**src/rtl/pp_accumulator.sv**
```systemverilog
// Shift-add accumulator for bit-serial multiplication.
// Sums W partial products, LSB first, into a 2W+1-bit product.
module pp_accumulator #(
  parameter int W  = 8,
  parameter int CW = $clog2(W)
) (
  input  logic          clk,
  input  logic          rst,
  input  logic          pp_valid,
  output logic          pp_ready,
  input  logic [W:0]    pp,
  output logic [CW-1:0] pp_index,
  output logic          prod_valid,
  input  logic          prod_ready,
  output logic [2*W:0]  prod,
  output logic          busy
);

  localparam int PW = 2 * W + 1;

  typedef enum logic {
    ACCUM = 1'b0,
    DONE  = 1'b1
  } state_t;

  state_t          state;
  state_t          state_nx;
  logic [CW-1:0]   idx;
  logic [PW-1:0]   acc;
  logic [PW-1:0]   pp_ext;
  logic            pp_fire;
  logic            prod_fire;
  logic            last;

  assign pp_ext    = PW'(pp);
  assign pp_fire   = pp_valid & pp_ready;
  assign prod_fire = prod_valid & prod_ready;
  assign last      = (idx == CW'(W - 1));

  always_ff @(posedge clk or negedge rst) begin
    if (!rst) begin
      state <= ACCUM;
    end else begin
      state <= state_nx;
    end
  end

  always_comb begin
    state_nx = state;
    unique case (state)
      ACCUM: if (pp_fire && last) state_nx = DONE;
      DONE:  if (prod_fire)       state_nx = ACCUM;
    endcase
  end

  // Gated by rst so upstream sees no readiness during reset.
  always_comb begin
    pp_ready = 1'b0;
    unique case (state)
      ACCUM: pp_ready = rst;
      DONE:  pp_ready = 1'b0;
    endcase
  end

  always_ff @(posedge clk or negedge rst) begin
    if (!rst) begin
      idx        <= '0;
      acc        <= '0;
      prod_valid <= 1'b0;
      busy       <= 1'b0;
    end else begin
      if (pp_fire) begin
        acc  <= acc + (pp_ext << idx);
        busy <= 1'b1;
        if (last) begin
          idx        <= '0;
          prod_valid <= 1'b1;
        end else begin
          idx <= idx + CW'(1);
        end
      end
      if (prod_fire) begin
        prod_valid <= 1'b0;
        acc        <= '0;
        busy       <= 1'b0;
      end
    end
  end

  assign pp_index = idx;
  assign prod     = acc;

endmodule

```
**config.mk**
```make
export PLATFORM = asap7
export DESIGN_NAME = pp_accumulator
export DESIGN_NICKNAME = d
export VERILOG_FILES = /design/src/rtl/pp_accumulator.sv
export SDC_FILE = /design/constraint.sdc
export NUM_CORES = 1
export LEC_CHECK = 0
export BUFFER_PORTS_ARGS = -buffer_cell BUFx2_ASAP7_75t_R
export CAP_MARGIN = 40
export CORE_MARGIN = 2
export CORE_UTILIZATION = 54
export CORNER = BC
export CTS_CLUSTER_DIAMETER = 20
export DETAILED_ROUTE_END_ITERATION = 8
export PLACE_DENSITY = 0.76
export SLEW_MARGIN = 15
export SYNTH_ARGS = -nofsm -noshare
export SYNTH_HDL_FRONTEND = slang
export SYNTH_SLANG_ARGS = --single-unit
```
**constraint.sdc**
```tcl
# times in ps, capacitances in fF
create_clock -name clk -period 285 [get_ports clk]
set_clock_uncertainty 10 [all_clocks]
set_input_delay 42.75 -clock clk [delete_from_list [all_inputs] [get_ports clk]]
set_output_delay 42.75 -clock clk [all_outputs]
set_load 0.5 [all_outputs]
```
### Word level (Yosys, flattened, before mapping)

Index checks and enable logic that the tools add are counted.

* flip-flop bits (word level): 23
* word-level logic and storage cells: 28

* reductions and logical operators: 4
* equality and inequality tests: 1
* mux-type cells: 12
* bitwise logic cells: 3
* shift operators: 1
* $add $sub $neg: 2

Operator list (number)
* two-way mux 17 bit: 2
* adder 17 bit: 1
* left shift 9 x 3 -> 17 bit: 1
* two-way mux 1 bit: 7
* case mux 1 bit (2 select lines): 2
* nonzero test 2 bit: 2
* adder 3 x 1 -> 3 bit, second input constant: 1
* == test 3 bit, second input constant: 1
* two-way mux 3 bit: 1
* bitwise AND 1 bit: 2
* AND reduction 2 bit: 1
* logical AND 1 bit: 1
* NOT 1 bit: 1

### Longest topological paths before layout

Gate-level depths: netlist (run 1).

* word-level depth: 6
* depth in mapped cells: 13

### Worst setup path before layout (run 1)

No wires, ideal clock.

* path type: register to register
* start point: register idx[1], in the netlist pp_index[1]
* end point: register acc[15], in the netlist prod[15]
* cell stages (with the launch flop): 13
* clock period less this slack: 309.8 ps
* arrival: 285.2 ps
* slack: -24.8 ps
* buffers on the path: 3
* path through: DFFASRHQNx1 BUFx6f BUFx3 BUFx3 OR5x1 OA221x2 MAJx2 MAJx2 MAJx2 NAND2x1 OA222x2 AND3x1 OA22x2

* word-level cells in the longest chain between the ends: 4

Ends and longest elaborated chain
* start: declaration: RTL line 28 `logic [CW-1:0] idx;`
* start signal: assignment: RTL line 79 `idx <= idx + CW'(1);`
* left shift 9 x 3 -> 17 bit: RTL line 73 `acc <= acc + (pp_ext << idx);`
* adder 17 bit: RTL line 73
* two-way mux 17 bit: RTL line 72 `if (pp_fire) begin`
* two-way mux 17 bit: RTL line 82 `if (prod_fire) begin`
* end signal: assignment: RTL line 73
* end: declaration: RTL line 29 `logic [PW-1:0] acc;`

Every way passes these cells. The select of a mux whose other input is x is not followed.
A chain may end at the register's enable or synchronous reset.

### Worst setup path after layout (run 1)

* start point: register idx[1], in the netlist pp_index[1]
* end point: register acc[13], in the netlist prod[13]

Same word-level chain as after synthesis.

==> results of run 1 <==
==> area by class of cell <==
type | instances | area [sq um] | area share (%)
timing repair buffer | 110 | 9.74 | 18.9
sequential | 23 | 8.72 | 16.9
tap | 62 | 1.81 | 3.50
inverter | 37 | 1.63 | 3.17
clock buffer | 3 | 0.219 | 0.424
multi-input combinational | 252 | 28.4 | 55.0
tie | 23 | 1.01 | 1.95
clock inverter | 1 | 0.0875 | 0.170
==> critical path: stages (launching register included) <==
cell and delay (ps):
DFFASRHQNx1_ASAP7_75t_R 59, BUFx6f_ASAP7_75t_R 22, BUFx6f_ASAP7_75t_R 15, OA211x2_ASAP7_75t_R 22
OR3x2_ASAP7_75t_R 29, AO21x1_ASAP7_75t_R 18, AND2x2_ASAP7_75t_R 17, OR5x1_ASAP7_75t_R 34
OA21x2_ASAP7_75t_R 26, NAND3x1_ASAP7_75t_R 11, AND4x1_ASAP7_75t_R 23, OA22x2_ASAP7_75t_R 17
==> stage by stage <==
stage	hold slack (ps)	utilization (%)	cell area [sq um]	cells	setup TNS, ps
floorplan	15.8	-	41.5	352	-98.6
global placement	29.3	70.1	50.1	497	-134
detailed placement	29.6	70.1	50.1	497	-159
CTS	7.45	71.5	51.0	506	-214
global route	6.05	72.2	51.6	511	-308
finish	5.66	72.2	51.6	511	-251
==> per-layer routing <==
layer / vias to the layer above / global-route usage [%] / wire length, microns
M6: 0 / 0 / 0
M2: 1916 / 15.0 / 334
M4: 36 / 1.72 / 85
M7: - / 0 / 0
M1: 1384 / - / -
M5: 0 / 1.53 / 28
M3: 201 / 15.9 / 507
==> cells in the mapped netlist (all sizes together) (5+ instances only) <==
master,number,area (sq um)
OA21,24,2.45
INV,37,1.63
OR3,26,2.27
XNOR2,24,3.91
AND4,9,0.919
AND3,15,1.31
NAND3,5,0.802
DFFASRHQN,23,8.72
OR2,7,0.612
MAJ,11,1.44
OAI21,15,1.75
AO21,13,1.14
AND2,19,1.66
OA211,17,1.98
NAND2,26,2.39
BUF,17,1.57
OR4,7,0.714
==> sequential cells by signal, indices dropped and copies added, names as in the netlist <==
| signal | flops |
|---|---|
| prod_valid | 1 |
| pp_index | 3 |
| prod | 17 |
| state | 1 |
| busy | 1 |
==> power breakdown <==
part	leakage, nW	internal, W	switching [W]
combinational	29.8	0.00106	0.000825
clock	0.196	0.0000170	0.0000441
sequential	2.60	0.000202	0.0000777
total	32.6	0.00128	0.000947
==> cell families (layout without fill, tap and decap cells) <==
kind of cell    count (synthesis)  count (layout)
compound gates                 93              93
simple gates                  123             123
buf+inv                        54             151
other cells                     1              23
xor+xnor                       25              25
flops                          23              23
fa+ha+maj                      11              11
==> timing repair <==
action / CTS / global route
pin swaps: 11 / 11
setup buffers: 3 / 4
resized for setup: 8 / 6
cloned: 2 / 1
setup endpoints to repair: 11 / 12
==> worst max-delay path by stage <==
stage	to	slack, ps
after global routing	prod[13]$_DFFE_PN0P_	-39
after global placement	prod[13]$_DFFE_PN0P_	-22
after detailed placement	prod[13]$_DFFE_PN0P_	-26
after floorplan	prod[13]$_DFFE_PN0P_	-16
after CTS	prod[13]$_DFFE_PN0P_	-30
final	prod[13]$_DFFE_PN0P_	-34
==> layout by cell type (no fill, tap or decap), types with 3 or more instances in the layout <==
master / instances
OAI22x1_ASAP7_75t_R: 4
TIEHIx1_ASAP7_75t_R: 23
OR5x1_ASAP7_75t_R: 3
MAJx2_ASAP7_75t_R: 11
NOR2x1_ASAP7_75t_R: 4
AND2x2_ASAP7_75t_R: 19
AND4x1_ASAP7_75t_R: 9
XNOR2x1_ASAP7_75t_R: 4
OA211x2_ASAP7_75t_R: 17
DFFASRHQNx1_ASAP7_75t_R: 23
AND3x1_ASAP7_75t_R: 14
OR4x1_ASAP7_75t_R: 7
NAND3x1_ASAP7_75t_R: 5
OR2x2_ASAP7_75t_R: 7
INVx1_ASAP7_75t_R: 36
OA31x2_ASAP7_75t_R: 3
OA21x2_ASAP7_75t_R: 24
BUFx2_ASAP7_75t_R: 39
BUFx6f_ASAP7_75t_R: 11
NAND2x1_ASAP7_75t_R: 23
OR3x1_ASAP7_75t_R: 24
XNOR2x2_ASAP7_75t_R: 20
AOI21x1_ASAP7_75t_R: 4
OAI21x1_ASAP7_75t_R: 15
AO21x1_ASAP7_75t_R: 12
BUFx3_ASAP7_75t_R: 63
NAND2x2_ASAP7_75t_R: 3
==> flow_results.xml, run 1 <==
<?xml version="1.0" encoding="UTF-8"?>
<metrics>
  <group name="run_status">
    <metric name="run_status" unit="">finished with violations</metric>
    <metric name="violations_in_the_final_reports" unit="">negative setup slack</metric>
  </group>
  <group name="cells_and_area">
    <metric name="layout.nets" unit="">463</metric>
    <metric name="syn_to_final_growth" unit="%">28.2</metric>
    <metric name="n_fill_cell" unit="">405</metric>
    <metric name="drive_gt1_share" unit="%">51.2</metric>
    <metric name="diodes_inserted" unit="">0</metric>
  </group>
  <group name="clock_network">
    <metric name="htree_num_levels" unit="">1</metric>
    <metric name="cts.reportedPaths.clkPinSlew" unit="ps">35</metric>
    <metric name="clockRootBuffer" unit="">BUFx2_ASAP7_75t_R</metric>
    <metric name="tritoncts.num_buffers" unit="">3</metric>
    <metric name="cts_hold_buf" unit="">0</metric>
    <metric name="clk_path_buf_depth" unit="">2</metric>
    <metric name="tritoncts" unit="">done</metric>
    <metric name="number_of_clock_sinks_seen_by_cts" unit="">23</metric>
    <metric name="clock_latency" unit="ps">38</metric>
  </group>
  <group name="sta">
    <metric name="setup_viol" unit="">11</metric>
    <metric name="timing.fmax" unit="MHz">3130</metric>
    <metric name="grt_setup_unrepaired" unit="">true</metric>
    <metric name="timing_max_transition_violations_final" unit="">0</metric>
    <metric name="post_layout_worst_setup_margin" unit="ps">-34.1</metric>
    <metric name="slew_headroom" unit="%">74.7</metric>
    <metric name="fin_crit_sh" unit="%">112</metric>
    <metric name="hold_viol_final" unit="">0</metric>
    <metric name="finalCriticalPeriod" unit="ps">319</metric>
    <metric name="transition_at_the_pin_with_the_smallest_max_transition_slack" unit="ps">81.1</metric>
  </group>
  <group name="synth">
    <metric name="async_reset_ff_share" unit="%">100</metric>
    <metric name="synth_sequential_area_ratio" unit="%">21.7</metric>
    <metric name="synth_compound_gate_area_share" unit="%">27.5</metric>
    <metric name="ys_warn_count" unit="">1</metric>
    <metric name="synth.cell_area" unit="sq um">40.2</metric>
    <metric name="combinational_family_with_the_most_area_after_synthesis" unit="">simple AND/OR/NAND/NOR gates</metric>
    <metric name="post_synth_fa_ha_maj_area_fraction" unit="%">3.59</metric>
    <metric name="netlist-cell-type-count" unit="">43</metric>
    <metric name="syn_avg_cell_area" unit="sq um">0.122</metric>
    <metric name="simple_gate_share_of_the_synthesized_area" unit="%">29.0</metric>
    <metric name="postSynthRegisterBits" unit="">23</metric>
    <metric name="yosys.area_share.xor_xnor" unit="%">10.1</metric>
    <metric name="ys.flop_type" unit="">DFFASRHQNx1_ASAP7_75t_R</metric>
    <metric name="postSynthCellCount" unit="">330</metric>
  </group>
  <group name="placement">
    <metric name="gp_congestion" unit="">0.590</metric>
    <metric name="place.port_buffers" unit="">35</metric>
    <metric name="dp_hpwl" unit="microns">781</metric>
    <metric name="place_worst_setup_slack" unit="ps">-26.3</metric>
  </group>
  <group name="die">
    <metric name="placementRows" unit="">31</metric>
    <metric name="die_height" unit="microns">12.6</metric>
    <metric name="initial_core_util" unit="%">56.3</metric>
    <metric name="fp.dieW" unit="microns">12.6</metric>
    <metric name="core_area" unit="sq um">71.4</metric>
    <metric name="die_area" unit="sq um">160</metric>
    <metric name="top_level_ports" unit="">36</metric>
  </group>
  <group name="drt">
    <metric name="first_pass_iters" unit="">4</metric>
    <metric name="routed-via-count" unit="">3537</metric>
    <metric name="initial_drt_markers" unit="">69</metric>
    <metric name="routed_wire_length_per_instance" unit="microns">1.87</metric>
    <metric name="postRouteWirelength" unit="microns">955</metric>
    <metric name="drt.antenna.violating_nets" unit="">0</metric>
    <metric name="vias_per_cell" unit="">6.92</metric>
    <metric name="drcViolationCount" unit="">0</metric>
  </group>
  <group name="pwr">
    <metric name="pwr_density_cell" unit="nW/um^2">43200</metric>
    <metric name="design_power_total" unit="W">0.00223</metric>
    <metric name="worst_vdd_drop" unit="mV">8.99</metric>
    <metric name="power.leakage" unit="nW">32.6</metric>
  </group>
  <group name="grt">
    <metric name="globalRouteOverflowTotal" unit="">0</metric>
    <metric name="global_route.usage.total" unit="%">7.14</metric>
    <metric name="grt_pass1_wl" unit="mm">1.53</metric>
    <metric name="grt_start_max_net_pins" unit="">25</metric>
    <metric name="number_of_global_route_vias_before_repair" unit="">3228</metric>
  </group>
  <group name="setup_path">
    <metric name="critPathKind" unit="">reg2reg</metric>
    <metric name="crit_path_start" unit="">pp_index[1]$_DFFE_PN0P_</metric>
    <metric name="end_kind" unit="">flip-flop</metric>
    <metric name="worstRegToRegCells" unit="">11</metric>
    <metric name="reg2reg_to" unit="">prod[13]$_DFFE_PN0P_</metric>
    <metric name="timing.critical_path.arrival" unit="ps">335</metric>
    <metric name="critPathLaunchType" unit="">flip-flop</metric>
    <metric name="regToRegStartpoint" unit="">pp_index[1]$_DFFE_PN0P_</metric>
    <metric name="critical_path.max_fanout" unit="">6</metric>
    <metric name="r2r_setup_slack" unit="ps">-34</metric>
    <metric name="critical_path_data_required_time" unit="ps">301</metric>
  </group>
  <group name="run">
    <metric name="drv_cap" unit="">0</metric>
  </group>
  <group name="worst_hold_path">
    <metric name="min_path_type" unit="">in2async</metric>
  </group>
</metrics>
Power figures use the tool's default switching activity.
==> run 2: changes to the inputs <==
CORE_UTILIZATION = 55   (was 54)
CTS_BUF_LIST = BUFx8_ASAP7_75t_R   (was not set)
PLACE_DENSITY = 0.77   (was 0.76)
SETUP_SLACK_MARGIN = 30.0   (was not set)
==> run 2 against run 1 <==
Effect of this change: the flow still finishes with violations (negative setup slack); die area down 1.2%; power up 0.37%; count of clock-buffer cells in the layout is the same; via count rose by 1.9%.
==> flow_results.xml, run 2 (synthesized netlist as in run 1, its figures left out) <==
<?xml version="1.0" encoding="UTF-8"?>
<metrics>
  <group name="drt">
    <metric name="vias_per_cell" unit="">7.05</metric>
    <metric name="initial_drt_markers" unit="">81</metric>
    <metric name="drcViolationCount" unit="">0</metric>
    <metric name="postRouteWirelength" unit="microns">959</metric>
    <metric name="wl_m2" unit="microns">332</metric>
    <metric name="routed_wire_length_per_instance" unit="microns">1.88</metric>
    <metric name="first_pass_iters" unit="">4</metric>
    <metric name="wl_m3" unit="microns">517</metric>
    <metric name="routed-wl-m4" unit="microns">73</metric>
    <metric name="routed-via-count" unit="">3604</metric>
    <metric name="drt.antenna.violating_nets" unit="">0</metric>
  </group>
  <group name="sta">
    <metric name="timing.fmax" unit="MHz">3210</metric>
    <metric name="transition_at_the_pin_with_the_smallest_max_transition_slack" unit="ps">77.0</metric>
    <metric name="finalCriticalPeriod" unit="ps">311</metric>
    <metric name="timing_max_transition_violations_final" unit="">0</metric>
    <metric name="post_layout_worst_setup_margin" unit="ps">-26.1</metric>
    <metric name="grt_setup_unrepaired" unit="">true</metric>
    <metric name="slew_headroom" unit="%">75.9</metric>
    <metric name="hold_viol_final" unit="">0</metric>
    <metric name="setup_viol" unit="">8</metric>
    <metric name="worst_hold_margin" unit="ps">7.06</metric>
    <metric name="fin_crit_sh" unit="%">109</metric>
  </group>
  <group name="pwr">
    <metric name="design_power_total" unit="W">0.00224</metric>
    <metric name="share_clk_of_total_power" unit="%">4.1</metric>
    <metric name="internal-power" unit="W">0.00129</metric>
    <metric name="power.net_switching" unit="W">0.000946</metric>
    <metric name="power.leakage" unit="nW">32.6</metric>
    <metric name="worst_vdd_drop" unit="mV">9.15</metric>
    <metric name="power_frac_comb" unit="%">83.4</metric>
    <metric name="pwr-share-seq" unit="%">12.5</metric>
    <metric name="proportion_of_total_power_due_to_net_switching" unit="%">42.3</metric>
    <metric name="pwr_density_cell" unit="nW/um^2">43200</metric>
  </group>
  <group name="clock_network">
    <metric name="cts.reportedPaths.clkPinSlew" unit="ps">16</metric>
    <metric name="clockRootBuffer" unit="">BUFx8_ASAP7_75t_R</metric>
    <metric name="tritoncts" unit="">done</metric>
    <metric name="htree_num_levels" unit="">1</metric>
    <metric name="clk_path_buf_depth" unit="">2</metric>
    <metric name="clock_latency" unit="ps">36</metric>
    <metric name="number_of_clock_sinks_seen_by_cts" unit="">23</metric>
    <metric name="tritoncts.num_buffers" unit="">3</metric>
  </group>
  <group name="grt">
    <metric name="global_route.usage.total" unit="%">7.16</metric>
    <metric name="grt_start_max_net_pins" unit="">16</metric>
    <metric name="groute.layer.m4.usage" unit="%">1.47</metric>
    <metric name="grt_pass1_wl" unit="mm">1.54</metric>
    <metric name="global_route.usage.m3" unit="%">16.5</metric>
    <metric name="number_of_global_route_vias_before_repair" unit="">3326</metric>
    <metric name="globalRouteOverflowTotal" unit="">0</metric>
    <metric name="global_route.peak_usage_layer" unit="">M3</metric>
    <metric name="grt_util_m2" unit="%">14.5</metric>
  </group>
  <group name="cells_and_area">
    <metric name="layout.cells.most_common_list" unit="">67 x BUFx3_ASAP7_75t_R, 36 x INVx1_ASAP7_75t_R, 36 x BUFx2_ASAP7_75t_R, 25 x OR3x1_ASAP7_75t_R, 24 x OA21x2_ASAP7_75t_R</metric>
    <metric name="diodes_inserted" unit="">0</metric>
    <metric name="syn_to_final_growth" unit="%">28.6</metric>
    <metric name="n_fill_cell" unit="">388</metric>
    <metric name="largest_register_ffs" unit="">17</metric>
    <metric name="layout_commonest_cell" unit="">BUFx3_ASAP7_75t_R</metric>
    <metric name="drive_gt1_share" unit="%">51.0</metric>
    <metric name="layout.nets" unit="">463</metric>
  </group>
  <group name="setup_path">
    <metric name="cp_num_buf_inv" unit="">1</metric>
    <metric name="timing.critical_path.arrival" unit="ps">325</metric>
    <metric name="cpPeakStageDelay" unit="ps">48</metric>
    <metric name="end_kind" unit="">flip-flop</metric>
    <metric name="critPathKind" unit="">reg2reg</metric>
    <metric name="crit_path_cell_trace" unit="">BUFx6f, NAND2x1, OA211x2, OR3x1, AND2x2, XNOR2x1, OR5x1, OA21x2, NAND3x1, AND4x1, OA22x2</metric>
    <metric name="critical_path_data_required_time" unit="ps">299</metric>
    <metric name="critical_path.max_fanout" unit="">9</metric>
    <metric name="worst_path_max_delay_cell" unit="">DFFASRHQNx1_ASAP7_75t_R</metric>
    <metric name="critPathLaunchType" unit="">flip-flop</metric>
    <metric name="critical_path.top_delay_family" unit="">simple AND/OR/NAND/NOR gates</metric>
  </group>
  <group name="die">
    <metric name="die_height" unit="microns">12.6</metric>
    <metric name="die_area" unit="sq um">158</metric>
    <metric name="initial_core_util" unit="%">56.7</metric>
    <metric name="placementRows" unit="">31</metric>
    <metric name="core_area" unit="sq um">71.0</metric>
    <metric name="top_level_ports" unit="">36</metric>
    <metric name="fp.dieW" unit="microns">12.6</metric>
  </group>
  <group name="placement">
    <metric name="dp_hpwl" unit="microns">812</metric>
    <metric name="gp_congestion" unit="">0.594</metric>
    <metric name="place.port_buffers" unit="">35</metric>
  </group>
  <group name="run_status">
    <metric name="run_status" unit="">finished with violations</metric>
    <metric name="violations_in_the_final_reports" unit="">negative setup slack</metric>
  </group>
  <group name="run">
    <metric name="drv_cap" unit="">0</metric>
  </group>
  <group name="worst_hold_path">
    <metric name="min_path_type" unit="">in2async</metric>
  </group>
</metrics>
[run 2: cell count changes in the layout (fill, tap and decap cells not counted), moves of 3 or more]
cell,change
BUFx2_ASAP7_75t_R,-3
BUFx8_ASAP7_75t_R,+3
BUFx3_ASAP7_75t_R,+4
BUFx6f_ASAP7_75t_R,-4
[run 2: cell type report]
type	count	area (sq um)	area share, %
tap	62	1.81	3.49
clock buffer	3	0.525	1.01
tie	23	1.01	1.94
timing repair buffer	110	9.51	18.4
inverter	37	1.63	3.16
clock inverter	1	0.0583	0.113
multi-input combinational	252	28.5	55.0
sequential	23	8.72	16.9
[run 2: worst paths after layout]
path	from	end	slack, ps	cells after the start
min	rst	prod[15]$_DFFE_PN0P_	7	2
min reg2reg	state$_DFF_PN0_	state$_DFF_PN0_	30	1
max reg2reg	pp_index[1]$_DFFE_PN0P_	prod[13]$_DFFE_PN0P_	-26	11
max in group asynchronous	rst	prod[0]$_DFFE_PN0P_	213	3
min in group clk	prod_ready	prod_valid$_DFFE_PN0P_	22	3
max	pp_index[1]$_DFFE_PN0P_	prod[13]$_DFFE_PN0P_	-26	11
[run 2: power by group through the flow]
stage | sequential, W | clock [W] | combinational, W
finish | 0.000280 | 0.0000916 | 0.00187
global placement | 0.000279 | 0 | 0.00179
floorplan | 0.000266 | 0 | 0.00140
global route | 0.000286 | 0.0000973 | 0.00193
CTS | 0.000279 | 0.0000923 | 0.00182
detailed placement | 0.000282 | 0 | 0.00181
[run 2: timing repair]
item	in CTS	in global routing
gates resized for setup	3	3
endpoints found under the setup margin	12	12
setup buffers	0	4
hold buffers	1	0
hold endpoints to repair	8	0
pin swaps	0	2
[run 2: through the flow]
stage / setup TNS, ps / instances / setup slack [ps] / utilization, % / instance area, sq um
after floorplan: -98.6 / 352 / -15.8 / - / 41.5
after global placement: -132 / 502 / -20.4 / 71.2 / 50.5
after detailed placement: -152 / 502 / -23.9 / 71.2 / 50.5
after CTS: -140 / 507 / -22.2 / 72.2 / 51.2
after global routing: -217 / 511 / -31.4 / 72.9 / 51.7
final: -168 / 511 / -26.1 / 72.9 / 51.7
[run 2: layer usage]
layer | up-vias | part of all wire, %
M1 | 1382 | -
M2 | 1962 | 35
M3 | 221 | 54
M4 | 39 | 7.6
M5 | 0 | 3.6
M6 | 0 | 0
M7 | - | 0
==> run 3: changes to the inputs <==
RECOVER_POWER = 25   (was not set)
==> run 3 against run 2 <==
Effect of this change: the run still ends with negative setup slack unresolved; worst setup slack did not move; wire length unchanged; register-to-register slack about the same; global-route usage stayed put; count of clock-buffer cells in the layout unchanged; sequential share of layout area is essentially flat; hold slack got worse by 0.15 ps; combinational power hardly changed; largest cell class unchanged; highest routed layer unchanged.
==> flow_results.xml, run 3 (synthesized netlist as in run 1, its figures left out) <==
<?xml version="1.0" encoding="UTF-8"?>
<metrics>
  <group name="clock_network">
    <metric name="clock_latency" unit="ps">36</metric>
    <metric name="htree_num_levels" unit="">1</metric>
    <metric name="cts.reportedPaths.clkPinSlew" unit="ps">16</metric>
    <metric name="clockRootBuffer" unit="">BUFx8_ASAP7_75t_R</metric>
    <metric name="number_of_clock_sinks_seen_by_cts" unit="">23</metric>
    <metric name="clk_path_buf_depth" unit="">2</metric>
    <metric name="tritoncts" unit="">done</metric>
    <metric name="tritoncts.num_buffers" unit="">3</metric>
  </group>
  <group name="cells_and_area">
    <metric name="area_occupied_by_multi_input_gates" unit="sq um">28.5</metric>
    <metric name="layout.cells.most_common_list" unit="">66 x BUFx3_ASAP7_75t_R, 37 x BUFx2_ASAP7_75t_R, 36 x INVx1_ASAP7_75t_R, 25 x OR3x1_ASAP7_75t_R, 24 x OA21x2_ASAP7_75t_R</metric>
    <metric name="n_fill_cell" unit="">388</metric>
    <metric name="layout.nets" unit="">463</metric>
    <metric name="layout.area.seq" unit="sq um">8.72</metric>
    <metric name="syn_to_final_growth" unit="%">28.6</metric>
    <metric name="largest_register_ffs" unit="">17</metric>
    <metric name="layout.core_utilization" unit="%">72.9</metric>
    <metric name="diodes_inserted" unit="">0</metric>
    <metric name="drive_gt1_share" unit="%">51.0</metric>
    <metric name="layout_commonest_cell" unit="">BUFx3_ASAP7_75t_R</metric>
  </group>
  <group name="grt">
    <metric name="number_of_global_route_vias_before_repair" unit="">3326</metric>
    <metric name="globalRouteOverflowTotal" unit="">0</metric>
    <metric name="grt_start_max_net_pins" unit="">16</metric>
    <metric name="grt_pass1_wl" unit="mm">1.54</metric>
    <metric name="global_route.usage.total" unit="%">7.16</metric>
  </group>
  <group name="setup_path">
    <metric name="reg2reg_to" unit="">prod[13]$_DFFE_PN0P_</metric>
    <metric name="end_kind" unit="">flip-flop</metric>
    <metric name="timing.critical_path.arrival" unit="ps">325</metric>
    <metric name="critical_path_data_required_time" unit="ps">299</metric>
    <metric name="critPathLaunchType" unit="">flip-flop</metric>
    <metric name="critPathKind" unit="">reg2reg</metric>
    <metric name="worstRegToRegCells" unit="">11</metric>
    <metric name="regToRegStartpoint" unit="">pp_index[1]$_DFFE_PN0P_</metric>
    <metric name="critical_path.max_fanout" unit="">9</metric>
    <metric name="r2r_setup_slack" unit="ps">-26</metric>
  </group>
  <group name="sta">
    <metric name="timing_max_transition_violations_final" unit="">0</metric>
    <metric name="post_layout_worst_setup_margin" unit="ps">-26.1</metric>
    <metric name="setup_viol" unit="">8</metric>
    <metric name="grt_setup_unrepaired" unit="">true</metric>
    <metric name="finalCriticalPeriod" unit="ps">311</metric>
    <metric name="transition_at_the_pin_with_the_smallest_max_transition_slack" unit="ps">77.0</metric>
    <metric name="timing.fmax" unit="MHz">3210</metric>
    <metric name="worst_hold_margin" unit="ps">6.91</metric>
    <metric name="slew_headroom" unit="%">75.9</metric>
    <metric name="hold_viol_final" unit="">0</metric>
    <metric name="fin_crit_sh" unit="%">109</metric>
  </group>
  <group name="drt">
    <metric name="routed-wl-m4" unit="microns">73</metric>
    <metric name="first_pass_iters" unit="">4</metric>
    <metric name="postRouteWirelength" unit="microns">959</metric>
    <metric name="maxUsedRoutingLayer" unit="">M5</metric>
    <metric name="vias_per_cell" unit="">7.05</metric>
    <metric name="initial_drt_markers" unit="">81</metric>
    <metric name="drt.antenna.violating_nets" unit="">0</metric>
    <metric name="routed_wire_length_per_instance" unit="microns">1.88</metric>
    <metric name="routed-via-count" unit="">3604</metric>
    <metric name="drcViolationCount" unit="">0</metric>
    <metric name="wl_m3" unit="microns">517</metric>
    <metric name="wl_m2" unit="microns">332</metric>
  </group>
  <group name="pwr">
    <metric name="power.leakage" unit="nW">32.6</metric>
    <metric name="worst_vdd_drop" unit="mV">9.15</metric>
    <metric name="pwr_density_cell" unit="nW/um^2">43200</metric>
  </group>
  <group name="die">
    <metric name="fp.dieW" unit="microns">12.6</metric>
    <metric name="die_area" unit="sq um">158</metric>
    <metric name="placementRows" unit="">31</metric>
    <metric name="top_level_ports" unit="">36</metric>
    <metric name="die_height" unit="microns">12.6</metric>
    <metric name="initial_core_util" unit="%">56.7</metric>
    <metric name="core_area" unit="sq um">71.0</metric>
  </group>
  <group name="run">
    <metric name="drv_cap" unit="">0</metric>
  </group>
  <group name="run_status">
    <metric name="violations_in_the_final_reports" unit="">negative setup slack</metric>
    <metric name="run_status" unit="">finished with violations</metric>
  </group>
  <group name="placement">
    <metric name="gp_congestion" unit="">0.594</metric>
    <metric name="dp_hpwl" unit="microns">812</metric>
    <metric name="place.port_buffers" unit="">35</metric>
  </group>
  <group name="worst_hold_path">
    <metric name="min_path_type" unit="">in2async</metric>
  </group>
</metrics>
==> run 3: cell count changes in the layout (fill, tap and decap cells not counted) <==
cell | before | now
BUFx2_ASAP7_75t_R | 36 | 37
BUFx3_ASAP7_75t_R | 67 | 66
==> run 3: routing by layer <==
metal	vias to the layer above	track usage, %
M1	1382	-
M2	1962	14.5
M3	221	16.5
M4	39	1.47
M5	0	1.71
M6	0	0
M7	-	0
==> run 3: area by class of cell <==
cell class              instances  share of cell area [%]
clock buffers                   3                    1.01
clock inverters                 1                   0.113
inverters                      37                    3.16
multi-input cells             252                    55.1
flip-flops and latches         23                    16.9
well taps                      62                    3.50
tie cells                      23                    1.95
repair buffers                110                    18.4
==> run 3: worst max path at each step <==
stage / startpoint / to / cells past startpoint
global placement: pp_index[1]$_DFFE_PN0P_ / prod[16]$_DFFE_PN0P_ / 11
global route: pp_index[1]$_DFFE_PN0P_ / prod[13]$_DFFE_PN0P_ / 11
floorplan: pp_index[1]$_DFFE_PN0P_ / prod[13]$_DFFE_PN0P_ / 12
finish: pp_index[1]$_DFFE_PN0P_ / prod[13]$_DFFE_PN0P_ / 11
CTS: pp_index[1]$_DFFE_PN0P_ / prod[13]$_DFFE_PN0P_ / 11
detailed placement: pp_index[1]$_DFFE_PN0P_ / prod[13]$_DFFE_PN0P_ / 11
==> run 3: worst max-delay path: stages, from the launching register on <==
cell	delay, ps
DFFASRHQNx1_ASAP7_75t_R	48
BUFx6f_ASAP7_75t_R	19
NAND2x1_ASAP7_75t_R	12
OA211x2_ASAP7_75t_R	29
OR3x1_ASAP7_75t_R	25
AND2x2_ASAP7_75t_R	19
XNOR2x1_ASAP7_75t_R	19
OR5x1_ASAP7_75t_R	38
OA21x2_ASAP7_75t_R	26
NAND3x1_ASAP7_75t_R	11
AND4x1_ASAP7_75t_R	23
OA22x2_ASAP7_75t_R	17
==> run 3: where the power goes <==
group	internal [W]	total (W)	switching (W)	leakage, nW
registers	0.000203	0.000280	0.0000773	2.60
logic	0.00104	0.00187	0.000826	29.5
clock network	0.0000491	0.0000916	0.0000425	0.489
total	0.00129	0.00224	0.000946	32.6
==> run 3: metrics by stage <==
| stage | cells | instance area, sq um | setup TNS [ps] | power [W] | worst slack [ps] |
|---|---|---|---|---|---|
| 2_1_floorplan | 352 | 41.5 | -98.6 | 0.00167 | -15.8 |
| 3_3_place_gp | 502 | 50.5 | -132 | 0.00207 | -20.4 |
| 3_5_place_dp | 502 | 50.5 | -152 | 0.00210 | -23.9 |
| 4_1_cts | 507 | 51.2 | -140 | 0.00219 | -22.2 |
| 5_1_grt | 511 | 51.7 | -217 | 0.00231 | -31.4 |
| 6_report | 511 | 51.7 | -168 | 0.00224 | -26.1 |
==> run 3: timing repair <==
| action | CTS | global route |
|---|---|---|
| gates resized for setup | 3 | 3 |
| hold endpoints to repair | 8 | 0 |
| hold buffers | 1 | 0 |
| setup buffers | 0 | 4 |
| endpoints found under the setup margin | 12 | 12 |
| pin swaps | 0 | 2 |
| cloned | 0 | 0 |
